`config.mk`:
```
export PLATFORM = asap7
export DESIGN_NAME = cpu_req_sequencer
export DESIGN_NICKNAME = d
export VERILOG_FILES = /design/src/rtl/cpu_seq_pkg.sv /design/src/rtl/cpu_req_sequencer_table.sv /design/src/rtl/cpu_req_sequencer.sv
export SDC_FILE = /design/constraint.sdc
export NUM_CORES = 1
export LEC_CHECK = 0
export BUFFER_PORTS_ARGS = -buffer_cell BUFx3_ASAP7_75t_R
export CAP_MARGIN = 20
export CORE_UTILIZATION = 50
export CORNER = BC
export DETAILED_ROUTE_END_ITERATION = 16
export GPL_TIMING_DRIVEN = 0
export PLACE_DENSITY = 0.77
export SLEW_MARGIN = 5
export SYNTH_ARGS = -nofsm -noshare
export SYNTH_HDL_FRONTEND = slang
export SYNTH_SLANG_ARGS = --single-unit
```
`constraint.sdc`:
```
# times in ps, capacitances in fF
create_clock -name clk -period 1003 [get_ports clk]
set_clock_uncertainty 10 [all_clocks]
set_input_delay 50.15 -clock clk [delete_from_list [all_inputs] [get_ports clk]]
set_output_delay 50.15 -clock clk [all_outputs]
set_load 0.5 [all_outputs]
```
`src/rtl/cpu_seq_pkg.sv`:
```
// Shared types for the CPU request sequencer: controller states, the
// default-width request table entry and the error counter width.
package cpu_seq_pkg;

   // Controller states: IDLE after reset, RUN while issuing, DONE until next start.
   typedef enum logic [1:0] {
      IDLE = 2'd0,
      RUN  = 2'd1,
      DONE = 2'd2
   } seq_state_e;

   localparam int ERR_W      = 8;
   localparam int DEF_ADDR_W = 10;
   localparam int DEF_DATA_W = 32;

   // One table entry at the default widths. The top module builds the same
   // field layout at its own parameterised widths.
   typedef struct packed {
      logic                  rw;
      logic                  chk;
      logic [DEF_ADDR_W-1:0] addr;
      logic [DEF_DATA_W-1:0] data;
   } req_entry_t;

   // Saturating increment for the mismatch counter.
   function automatic logic [ERR_W-1:0] sat_inc(input logic [ERR_W-1:0] v);
      return (&v) ? v : v + ERR_W'(1);
   endfunction

endpackage

```
`src/rtl/cpu_req_sequencer_table.sv`:
```
// Request table: DEPTH entries, synchronous write, combinational read by
// index. Contents are deliberately not reset so a reset keeps the program.
module req_table
   import cpu_seq_pkg::*;
#(
   parameter int  DEPTH   = 32,
   parameter int  IDX_W   = $clog2(DEPTH),
   parameter type entry_t = req_entry_t
) (
   input  logic             clk_i,
   input  logic             we_i,
   input  logic [IDX_W-1:0] wr_idx_i,
   input  entry_t           wr_entry_i,
   input  logic [IDX_W-1:0] rd_idx_i,
   output entry_t           rd_entry_o
);

   entry_t mem_q [DEPTH];

   // Write port: one entry per cycle when enabled.
   always_ff @(posedge clk_i) begin
      if (we_i) begin
         mem_q[wr_idx_i] <= wr_entry_i;
      end
   end

   assign rd_entry_o = mem_q[rd_idx_i];

endmodule

```
`src/rtl/cpu_req_sequencer.sv`:
```
// CPU-side request sequencer: replays a programmed table of reads/writes to a
// cache one request at a time, checks read data and reports errors.
// Optional watchdog: define REQ_TIMEOUT_EN to abort a request that waits
// TIMEOUT cycles without a hit.
module cpu_req_sequencer
   import cpu_seq_pkg::*;
#(
   parameter int ADDR_W  = 10,
   parameter int DATA_W  = 32,
   parameter int DEPTH   = 32,
   parameter int IDX_W   = $clog2(DEPTH),
   parameter int TIMEOUT = 64
) (
   input  logic              clk,
   input  logic              rst_n,
   input  logic              start,
   input  logic [IDX_W:0]    num_req,
   input  logic              prog_we,
   input  logic [IDX_W-1:0]  prog_idx,
   input  logic              prog_rw,
   input  logic [ADDR_W-1:0] prog_addr,
   input  logic [DATA_W-1:0] prog_data,
   input  logic              prog_chk,
   output logic              req_valid,
   output logic              req_rw,
   output logic [ADDR_W-1:0] req_addr,
   output logic [DATA_W-1:0] req_wdata,
   input  logic              resp_hit,
   input  logic [DATA_W-1:0] resp_rdata,
   output logic              busy,
   output logic              done,
   output logic [IDX_W-1:0]  req_idx,
   output logic [ERR_W-1:0]  err_cnt,
   output logic [IDX_W-1:0]  first_err_idx,
   output logic              timeout
);

   // Handshake: a request completes on a rising edge where req_valid and
   // resp_hit are both high; resp_rdata is only meaningful in that cycle.
   // The request outputs hold steady until that edge.

   typedef struct packed {
      logic              rw;
      logic              chk;
      logic [ADDR_W-1:0] addr;
      logic [DATA_W-1:0] data;
   } entry_t;

   if (TIMEOUT < 1 || DEPTH < 2) begin : g_param_check
      $error("cpu_req_sequencer: TIMEOUT must be >= 1 and DEPTH >= 2");
   end

   seq_state_e       state_q, state_d;
   logic [IDX_W-1:0] idx_q, idx_d;
   logic [IDX_W:0]   num_q, num_d;
   logic [ERR_W-1:0] err_q, err_d;
   logic [IDX_W-1:0] ferr_q, ferr_d;
   logic             to_q, to_d;

   entry_t wr_entry;
   entry_t cur;
   logic   tbl_we;
   logic   running;
   logic   hit;
   logic   last;
   logic   mismatch;
   logic   expire;

   // The table is frozen while a run is in progress.
   assign running  = (state_q == RUN);
   assign tbl_we   = prog_we && !running;
   assign wr_entry = '{rw: prog_rw, chk: prog_chk, addr: prog_addr, data: prog_data};

   req_table #(
      .DEPTH   (DEPTH),
      .IDX_W   (IDX_W),
      .entry_t (entry_t)
   ) u_table (
      .clk_i      (clk),
      .we_i       (tbl_we),
      .wr_idx_i   (prog_idx),
      .wr_entry_i (wr_entry),
      .rd_idx_i   (idx_q),
      .rd_entry_o (cur)
   );

   assign hit      = running && resp_hit;
   assign last     = ({1'b0, idx_q} == (num_q - (IDX_W+1)'(1)));
   assign mismatch = hit && !cur.rw && cur.chk && (resp_rdata != cur.data);

`ifdef REQ_TIMEOUT_EN
   localparam int WAIT_W = $clog2(TIMEOUT + 1);
   logic [WAIT_W-1:0] wait_q, wait_d;

   // Wait counter restarts on every issue and every hit.
   always_comb begin
      wait_d = '0;
      if (running && !resp_hit) begin
         wait_d = wait_q + WAIT_W'(1);
      end
   end

   // Wait counter register.
   always_ff @(posedge clk or negedge rst_n) begin
      if (!rst_n) begin
         wait_q <= '0;
      end else begin
         wait_q <= wait_d;
      end
   end

   assign expire = running && !resp_hit && (wait_q == WAIT_W'(TIMEOUT - 1));
`else
   assign expire = 1'b0;
`endif

   // Next-state logic: start handling, completion, error capture, watchdog.
   always_comb begin
      state_d = state_q;
      idx_d   = idx_q;
      num_d   = num_q;
      err_d   = err_q;
      ferr_d  = ferr_q;
      to_d    = to_q;
      case (state_q)
         IDLE, DONE: begin
            if (start) begin
               num_d   = num_req;
               idx_d   = '0;
               err_d   = '0;
               ferr_d  = '0;
               to_d    = 1'b0;
               state_d = (num_req == '0) ? DONE : RUN;
            end
         end
         RUN: begin
            if (hit) begin
               if (mismatch) begin
                  err_d = sat_inc(err_q);
                  // err_q only grows within a run, so zero means no earlier mismatch.
                  if (err_q == '0) begin
                     ferr_d = idx_q;
                  end
               end
               if (last) begin
                  state_d = DONE;
               end else begin
                  idx_d = idx_q + IDX_W'(1);
               end
            end else if (expire) begin
               state_d = DONE;
               to_d    = 1'b1;
            end
         end
         default: state_d = IDLE;
      endcase
   end

   // State and status registers.
   always_ff @(posedge clk or negedge rst_n) begin
      if (!rst_n) begin
         state_q <= IDLE;
         idx_q   <= '0;
         num_q   <= '0;
         err_q   <= '0;
         ferr_q  <= '0;
         to_q    <= 1'b0;
      end else begin
         state_q <= state_d;
         idx_q   <= idx_d;
         num_q   <= num_d;
         err_q   <= err_d;
         ferr_q  <= ferr_d;
         to_q    <= to_d;
      end
   end

   // Request fields are gated so every output is zero outside a run.
   assign busy          = running;
   assign req_valid     = running;
   assign req_rw        = running && cur.rw;
   assign req_addr      = running ? cur.addr : '0;
   assign req_wdata     = running ? cur.data : '0;
   assign done          = (state_q == DONE);
   assign req_idx       = idx_q;
   assign err_cnt       = err_q;
   assign first_err_idx = ferr_q;
   assign timeout       = to_q;

endmodule
```
==> impl_metrics.yaml, run 1 <==
run_status:
  status: "complete, no violations"
worst_hold_path:
  hold_class: "primary input to flop"
sta:
  period_minus_slack_ps: 615.8
  post-route-period-util_pct: 61.40
  slew_viol_final: 0
  max_freq_mhz: 1624
  worst_pin_slew_ps: 116.6
  final-setup-viol-count: 0
  tns_ps: 0
  slew_headroom_pct: 63.58
  rsz0062_at_grt: "no"
  final_hold_viol_count: 0
  holdWs_ps: 10.55
drt:
  via_per_inst: 9.305
  wl_per_cell_um: 4.314
  wl_mm: 36.69
  drt_iter0_drc: 2459
  postRouteAntennaNets: 0
  vias: 79140
  drc: 0
  dr.pass1.iters: 6
global_route:
  first_global_vias: 65990
  grt_util_all_layers_pct: 19.98
  grt_pass1_wl_mm: 48.01
  grt_max_degree: 27
  overflow: 0
layout:
  antenna_cells: 0
  layout.nets: 8133
  area_delta_synth_final_pct: 8.484
  layout_commonest_cell: "AO21x1"
  mostFrequentLayoutCells: "1780 x AO21x1, 1429 x NOR2x1, 1408 x DFFHQNx1"
  drive_above_1_share_pct: 26.55
  multi_input_area_um2: 477.3
  nFillCells: 9372
  seqCellArea_um2: 420.4
  layout.cells.non_filler: 8505
yosys:
  ys.warnings.count: 1
  syn_area_um2: 966.8
  synth_flop_cell: "DFFHQNx1"
  netlist_instances: 7588
  seq_area_frac_synth_pct: 43.49
  async_flop_share_pct: 1.813
  yosys.cell_types.count: 47
  ys_ff_latch: 1434
  syn_area_per_cell_um2: 0.1274
place:
  dp.cells: 8172
  io_buffers: 153
  place_congestion: 0.7333
  hpwl_mm: 26.10
setup_path:
  critPathMostFrequentCell: "BUFx2"
  crit_required_ps: 943
  critPathKind: "flop to output pin"
  critPathArrivalTime_ps: 556
  crit_path_cell_trace: "BUFx3 -> BUFx2 -> BUFx2 -> BUFx2 -> BUFx2 -> BUFx2 -> BUFx2 -> NAND2x1 -> OA211x2 -> AO21x1 -> AO21x1 -> AO21x1 -> OA211x2 -> BUFx3"
  crit_buf_inv: 8
  path_delay_family: "buffers and inverters"
  cp-end-kind: "output pin"
  crit_slowest_cell: "DFFASRHQNx1"
  cp_max_fo: 10
  crit_path_start_kind: "flop"
  cpPeakStageDelay_ps: 66
clock_network:
  cts.path.max_buffers: 3
  clk_latency_ps: 84
  clk_pin_slew_ps: 19
  root_buffer: "BUFx16f"
  h-tree-depth: 3
  cts_buffers: 72
  cts_tree: "built"
  cts.sinks: 1434
  cts_resized: 0
  post-cts-setup-buffers: 0
power_and_ir_drop:
  combinationalPowerShare_pct: 45.2
  power_frac_clock_pct: 15.7
  p_total_mw: 12.67
  p_sw_mw: 4.507
  power_leakage_nw: 646.5
  powerDensity_mw_per_mm2: 12080
  power_frac_seq_pct: 39.1
  p_int_mw: 8.167
  irDropWorstVdd_uv: 3891
  switching_share_pct: 35.56
floorplan:
  rows: 162
  fp.dieH_um: 45.97
  ios: 157
  core_mm2: 0.001920
  initial_core_util_pct: 50.35
  die-area_mm2: 0.002114
  die_w_um: 45.97
flow_run:
  drv_cap: 0
-- cell usage after synthesis, drive strengths merged (6+ instances only) --
library cell	count	area, um^2
AND2	399	34.90
AND3	82	7.173
AND4	20	2.041
AND5	8	1.283
AO21	1780	155.7
AO211	11	2.566
AO22	64	8.413
AO221	37	5.395
AO32	6	0.6998
AO33	20	2.916
AOI21	20	2.333
AOI22	37	5.395
AOI221	30	6.124
BUF	723	53.65
DFFASRHQN	26	9.856
DFFHQN	1408	410.6
INV	349	15.29
NAND2	395	34.55
NOR2	1429	125.0
OA21	54	5.511
OA211	366	42.69
OA33	17	2.479
OAI21	38	4.432
OR2	40	3.499
OR3	154	13.47
OR4	18	1.837
OR5	10	1.166
XNOR2	19	3.047
-- cell families after synthesis --
| logic type | count (synthesis) | synth area share, % |
|---|---|---|
| xor gates and xnor gates | 22 | 0.3665 |
| AOI/OAI and AO/OA | 2494 | 25.58 |
| and+or+nand+nor | 2564 | 23.43 |
| other | 2 | 0.009048 |
| buffers and inverters | 1072 | 7.132 |
| DFF | 1434 | 43.49 |
-- area by class of cell --
cell class / instances / share of cell area, %
inverter: 349 / 1.458
sequential: 1434 / 40.09
tie: 27 / 0.1126
clock inverter: 12 / 0.1098
clock buffer: 120 / 3.805
timing repair buffer: 354 / 2.673
multi-input combinational: 5080 / 45.51
buffer: 723 / 5.116
tap: 406 / 1.129
-- worst reg2reg max path: stages (launching register included) --
cell,delay [ps]
DFFASRHQNx1,63
INVx1,38
AND2x2,39
BUFx2,50
BUFx2,57
AO21x1,38
AO221x1,24
OA21x2,21
AOI21x1,28
XNOR2x2,33
AND5x2,23
AO31x2,24
BUFx6f,21
OR3x1,24
AOI22x1,11
BUFx2,15
-- power groups by stage --
stage                     logic, mW  clock network [mW]  registers (mW)
final                          5.73                1.98            4.96
after global routing           5.78                2.01            5.01
after CTS                      5.56                1.96            4.95
after detailed placement       5.48                   0            5.03
after global placement         5.44                   0            5.01
after floorplan                4.33                   0            4.94
-- sequential cells by signal, indices dropped and copies added, names as in the netlist --
signal and flops:
num_q 6, err_cnt 8, first_err_idx 5, state_q 2, req_idx 5, u_table.mem_q 1408
-- layer usage --
metal  wire (um)  GRT usage, %
M5          2871         9.380
M4          7546         11.41
M7           183        0.7768
M2          9567         38.96
M3         16100         37.87
M6           416         1.381
-- final timing paths --
kind	start	slack (ps)	endpoint	cells past startpoint
worst max register to register	req_idx[1]	470	err_cnt[7]	15
min in group asynchronous	rst_n	14	first_err_idx[4]	5
worst min register to register	first_err_idx[0]	29	first_err_idx[0]	1
worst max-delay path	req_idx[0]	387	req_addr[0]	14
max in group asynchronous	rst_n	934	req_idx[3]	5
worst min-delay path	prog_addr[4]	11	u_table.mem_q[16][36]	4
-- repair_timing --
item / 4_1_cts / 5_1_grt
endpoints found under the setup margin: 0 / 0
hold endpoints to repair: 1265 / 0
hold buffers: 201 / 0
-- stage by stage --
step | util, % | cell area (um^2) | worst slack [ps]
floorplan | - | 967.9 | 610.7
global placement | 51.72 | 993.1 | 489.6
detailed placement | 51.72 | 993.1 | 489.5
CTS | 54.62 | 1049 | 395.4
global route | 54.62 | 1049 | 385.0
finish | 54.62 | 1049 | 387.2
(Power assumes the default switching activity.)
==> run 2, diff against run 1 <==
Clock period 1003 ps to 640 ps, I/O delays scaled along.
==> run 2 against run 1 <==
Against the previous run:
- cell area grew 0.58%
- sequential share of layout area fell by 0.23 points
- worst setup slack got worse by 350 ps
- sequential power increased by 57%
- global-route usage about the same
- largest power group unchanged
- routed wire length fell by 0.32%
- flip-flop and latch count stayed put
- critical path depth is the same
- critical endpoint unchanged
==> impl_metrics.yaml, run 2 (synthesized netlist as in run 1, its figures left out) <==
power_and_ir_drop:
  combinationalPowerShare_pct: 45.3
  powerDensity_mw_per_mm2: 18850
  irDropWorstVdd_uv: 6121
  switching_share_pct: 35.55
  p_int_mw: 12.81
  power_leakage_nw: 650.3
  power_frac_seq_pct: 39.1
  power_frac_clock_pct: 15.6
  p_sw_mw: 7.069
place:
  post-place-ws_ps: 126.5
  placed_cell_area_um2: 993.1
  io_buffers: 153
  dp.cells: 8172
  hpwl_mm: 26.10
  place_congestion: 0.7333
clock_network:
  root_buffer: "BUFx16f"
  cts.path.max_buffers: 3
  post-cts-setup-buffers: 0
  h-tree-depth: 3
  clk_latency_ps: 86
  ctsHoldBuffers: 285
  cts_tree: "built"
  cts.sinks: 1434
  clk_pin_slew_ps: 24
  cts_buffers: 72
  cts_resized: 0
worst_hold_path:
  holdPathStages: 6
  hold_class: "primary input to flop"
setup_path:
  critPathArrivalTime_ps: 560
  reg2reg_depth: 15
  path_depth: 14
  path_delay_family: "buffers and inverters"
  crit_path_cell_trace: "BUFx3 -> BUFx2 -> BUFx2 -> BUFx2 -> BUFx2 -> BUFx2 -> BUFx2 -> NAND2x1 -> OA211x2 -> AO21x1 -> AO21x1 -> AO21x1 -> OA211x2 -> BUFx3"
  crit_slowest_cell: "DFFASRHQNx1"
  critPathKind: "flop to output pin"
  cp-end-kind: "output pin"
  crit_path_start_kind: "flop"
  cp_max_fo: 10
  cpPeakStageDelay_ps: 66
  crit_buf_inv: 8
  crit_required_ps: 598
  critPathMostFrequentCell: "BUFx2"
layout:
  layout.nets: 8217
  layout.cells.non_filler: 8589
  fin_area_mm2: 0.001055
  layout_commonest_cell: "AO21x1"
  top_register: "u_table.mem_q"
  mostFrequentLayoutCells: "1780 x AO21x1, 1429 x NOR2x1, 1408 x DFFHQNx1"
  largest_reg_flops: 1408
  area_delta_synth_final_pct: 9.118
  drive_above_1_share_pct: 27.30
  nFillCells: 9369
  antenna_cells: 0
drt:
  dr.pass1.iters: 5
  via_per_inst: 9.196
  wl_per_cell_um: 4.258
  vias: 78980
  drc: 0
  postRouteAntennaNets: 0
  drt_iter0_drc: 2393
  wl_mm: 36.57
sta:
  final_hold_viol_count: 0
  post-route-period-util_pct: 94.11
  max_freq_mhz: 1660
  worst_slack_ps: 37.70
  slew_viol_final: 0
  rsz0062_at_grt: "no"
  holdWs_ps: 6.292
  period_minus_slack_ps: 602.3
  final-setup-viol-count: 0
  slew_headroom_pct: 62.46
  worst_pin_slew_ps: 120.1
  tns_ps: 0
global_route:
  grt_max_degree: 27
  first_global_vias: 66290
  grt_pass1_wl_mm: 48.00
  overflow: 0
  grt_util_all_layers_pct: 19.95
floorplan:
  core_mm2: 0.001920
  die-area_mm2: 0.002114
  ios: 157
  die_w_um: 45.97
  rows: 162
  initial_core_util_pct: 50.35
  fp.dieH_um: 45.97
flow_run:
  drv_cap: 0
run_status:
  status: "complete, no violations"
==> run 2: changes by cell type in the layout (fill, tap and decap cells not counted) <==
cell	change
BUFx2	+84
==> run 2: power by group through the flow <==
| stage | logic [mW] | registers, mW | clock network (mW) |
|---|---|---|---|
| after floorplan | 6.78 | 7.74 | 0 |
| after global placement | 8.53 | 7.86 | 0 |
| after detailed placement | 8.59 | 7.88 | 0 |
| after CTS | 8.73 | 7.76 | 3.07 |
| after global routing | 9.08 | 7.85 | 3.16 |
| final | 9.00 | 7.78 | 3.11 |
==> run 2: through the flow <==
step                      util, %  total power [mW]
final                       54.94             19.88
after global placement      51.72             16.38
after global routing        54.94             20.08
after floorplan                 -             14.52
after CTS                   54.94             19.56
after detailed placement    51.72             16.47
==> run 2: routing by layer <==
layer  wire [um]  track usage [%]  up-vias  part of all wire (%)
M7           168           0.7166        -                  0.46
M6           425            1.489       59                   1.2
M5          2811            9.149      212                   7.7
M4          7442            11.20     1583                    20
M3         16090            37.98     9037                    44
M2          9631            39.03    41680                    26
M1             -                -    26410                     -
==> run 2: area by class of cell <==
class,instances,area (um^2),share of cell area [%]
multi-input cells,5080,477.3,45.25
plain buffers,723,53.65,5.086
well taps,406,11.84,1.122
clock buffers,120,39.91,3.783
repair buffers,438,34.16,3.238
tie cells,27,1.181,0.1119
flip-flops and latches,1434,420.4,39.85
clock inverters,12,1.152,0.1092
inverters,349,15.29,1.450
==> run 2: worst paths after layout <==
kind                            slack, ps             endpoint             start
worst max register to register        105           err_cnt[7]        req_idx[1]
max in group asynchronous             550           err_cnt[4]             rst_n
worst max-delay path                   38          req_addr[0]        req_idx[0]
worst min register to register         29     first_err_idx[0]  first_err_idx[0]
worst min-delay path                    6  u_table.mem_q[2][5]      prog_data[5]
min in group asynchronous              18           err_cnt[3]             rst_n
==> run 2: worst reg2reg max path: cells and delay by family (launching register included) <==
kind,cells,stage delay (ps)
DFF,1,63
and+or+nand+nor,3,86
xor gates and xnor gates,1,33
buffers and inverters,5,182
AOI/OAI and AO/OA,6,147
==> run 3, diff against run 2 <==
--- a/config.mk
+++ b/config.mk
@@ -13,4 +13,5 @@
 export GPL_TIMING_DRIVEN = 0
 export PLACE_DENSITY = 0.77
+export RECOVER_POWER = 50
 export SLEW_MARGIN = 5
 export SYNTH_ARGS = -nofsm -noshare
==> constraint.sdc (replaced) <==
# times in ps, capacitances in fF
create_clock -name clk -period 640 [get_ports clk]
set_clock_uncertainty 10 [all_clocks]
set_input_delay 96 -clock clk [delete_from_list [all_inputs] [get_ports clk]]
set_output_delay 96 -clock clk [all_outputs]
set_load 0.5 [all_outputs]
==> run 3 against run 2 <==
Against the previous run:
- sequential share of layout area increased by 0.81 points
- largest power group unchanged
- worst setup slack got worse by 39 ps
- first-iteration DRC count decreased by 3.2%
- highest routed layer unchanged
- the flow now finishes with violations (setup timing)
==> impl_metrics.yaml, run 3 (synthesized netlist as in run 1, its figures left out) <==
global_route:
  first_global_vias: 64830
  grt_pass1_wl_mm: 47.44
  grt_max_degree: 27
  grt_util_all_layers_pct: 19.76
  overflow: 0
place:
  io_buffers: 153
  post-place-ws_ps: 81.72
  place_congestion: 0.7333
  hpwl_mm: 26.10
drt:
  wl_m2_mm: 9.538
  dr.pass1.iters: 5
  drc: 0
  m4_length_mm: 7.428
  drt_iter0_drc: 2316
  via_per_inst: 9.381
  postRouteAntennaNets: 0
  vias: 77900
  wl_mm: 36.29
  wl_per_cell_um: 4.370
  route.m3.wl_mm: 15.99
sta:
  worst_slack_ps: -1.694
  worst_pin_slew_ps: 114.8
  period_minus_slack_ps: 641.7
  final-setup-viol-count: 3
  slew_headroom_pct: 64.12
  rsz0062_at_grt: "no"
  final_hold_viol_count: 0
  max_freq_mhz: 1558
  slew_viol_final: 0
  post-route-period-util_pct: 100.3
layout:
  largest_reg_flops: 1408
  layout.nets: 7932
  mostFrequentLayoutCells: "1780 x AO21x1, 1429 x NOR2x1, 1408 x DFFHQNx1"
  nFillCells: 9446
  area_delta_synth_final_pct: 6.952
  utilization_pct: 53.85
  layout_commonest_cell: "AO21x1"
  antenna_cells: 0
  drive_above_1_share_pct: 24.68
  multi_input_area_um2: 477.3
  top_register: "u_table.mem_q"
  seqCellArea_um2: 420.4
clock_network:
  root_buffer: "BUFx16f"
  cts.sinks: 1434
  clk_pin_slew_ps: 16
  cts.path.max_buffers: 3
  cts_tree: "built"
  h-tree-depth: 3
  clk_latency_ps: 85
  cts_buffers: 72
setup_path:
  reg2reg_setup_slack_ps: 112
  r2r-start: "req_idx[1]"
  startpoint: "req_idx[0]"
  critPathArrivalTime_ps: 536
  crit_path_start_kind: "flop"
  r2r-end: "err_cnt[0]"
  reg2reg_depth: 13
  cp-end-kind: "output pin"
  cp_max_fo: 10
  crit_end: "req_addr[0]"
  critPathKind: "flop to output pin"
  crit_required_ps: 534
worst_hold_path:
  hold_class: "primary input to flop"
power_and_ir_drop:
  irDropWorstVdd_uv: 6086
  power_leakage_nw: 636.9
  powerDensity_mw_per_mm2: 19120
floorplan:
  rows: 162
  initial_core_util_pct: 50.35
  ios: 157
  die-area_mm2: 0.002114
  fp.dieH_um: 45.97
  core_mm2: 0.001920
  die_w_um: 45.97
flow_run:
  drv_cap: 0
run_status:
  status: "complete, but fails checks"
  violations: "setup timing"
run 3: cell count changes in the layout (fill, tap and decap cells not counted), sizes merged:
cell	change
BUF	-285
run 3: area by class of cell:
cell class / instances / area share [%]
repair buffers: 154 / 1.283
well taps: 406 / 1.145
clock inverters: 12 / 0.1114
inverters: 349 / 1.479
plain buffers: 722 / 5.185
tie cells: 27 / 0.1142
multi-input cells: 5080 / 46.16
flip-flops and latches: 1434 / 40.66
clock buffers: 120 / 3.859
run 3: metrics by stage:
step	power [mW]	std cells	hold WS, ps	area (um^2)	setup TNS (ps)
2_1_floorplan	14.52	7613	26.90	967.9	0
3_3_place_gp	16.38	8172	28.11	993.1	0
5_1_grt	19.97	8304	10.71	1034	0
3_5_place_dp	16.47	8172	28.47	993.1	0
4_1_cts	19.46	8304	4.031	1034	0
6_report	19.77	8304	15.07	1034	-2.915
run 3: worst min-delay path by stage:
stage,start,end,slack (ps),cells past startpoint
6_report,start,err_cnt[7],15,2
5_1_grt,start,err_cnt[7],11,2
4_1_cts,start,err_cnt[7],4,2
3_5_place_dp,first_err_idx[0],first_err_idx[0],28,1
3_3_place_gp,first_err_idx[4],first_err_idx[4],28,1
2_1_floorplan,first_err_idx[4],first_err_idx[4],27,1
run 3: where the power goes:
group	switching, mW	internal, mW	total [mW]
clock	1.26	1.85	3.11
combinational	4.46	4.42	8.89
sequential	1.31	6.46	7.77
run 3: repair_timing:
action | 4_1_cts | 5_1_grt
setup buffers | 0 | 0
hold endpoints to repair | 5 | 0
hold buffers | 1 | 0
endpoints found under the setup margin | 8 | 0
gates resized for setup | 2 | 0
run 3: critical path: stages (launching register included):
cell and delay, ps:
DFFASRHQNx1 67, BUFx3 31, BUFx2 32, BUFx3 36, BUFx2 40, BUFx2 35
BUFx2 32, BUFx2 33, OA211x2 27, AO21x1 20, AO21x1 17, AO21x1 17
OA211x2 26, BUFx3 15
run 3: layer usage:
| layer | global-route usage [%] | share of wire [%] | vias up |
|---|---|---|---|
| M1 | - | - | 25840 |
| M2 | 38.65 | 26 | 41230 |
| M3 | 37.47 | 44 | 8949 |
| M4 | 11.47 | 20 | 1589 |
| M5 | 8.979 | 7.5 | 236 |
| M6 | 1.378 | 1.2 | 54 |
| M7 | 0.7244 | 0.44 | - |
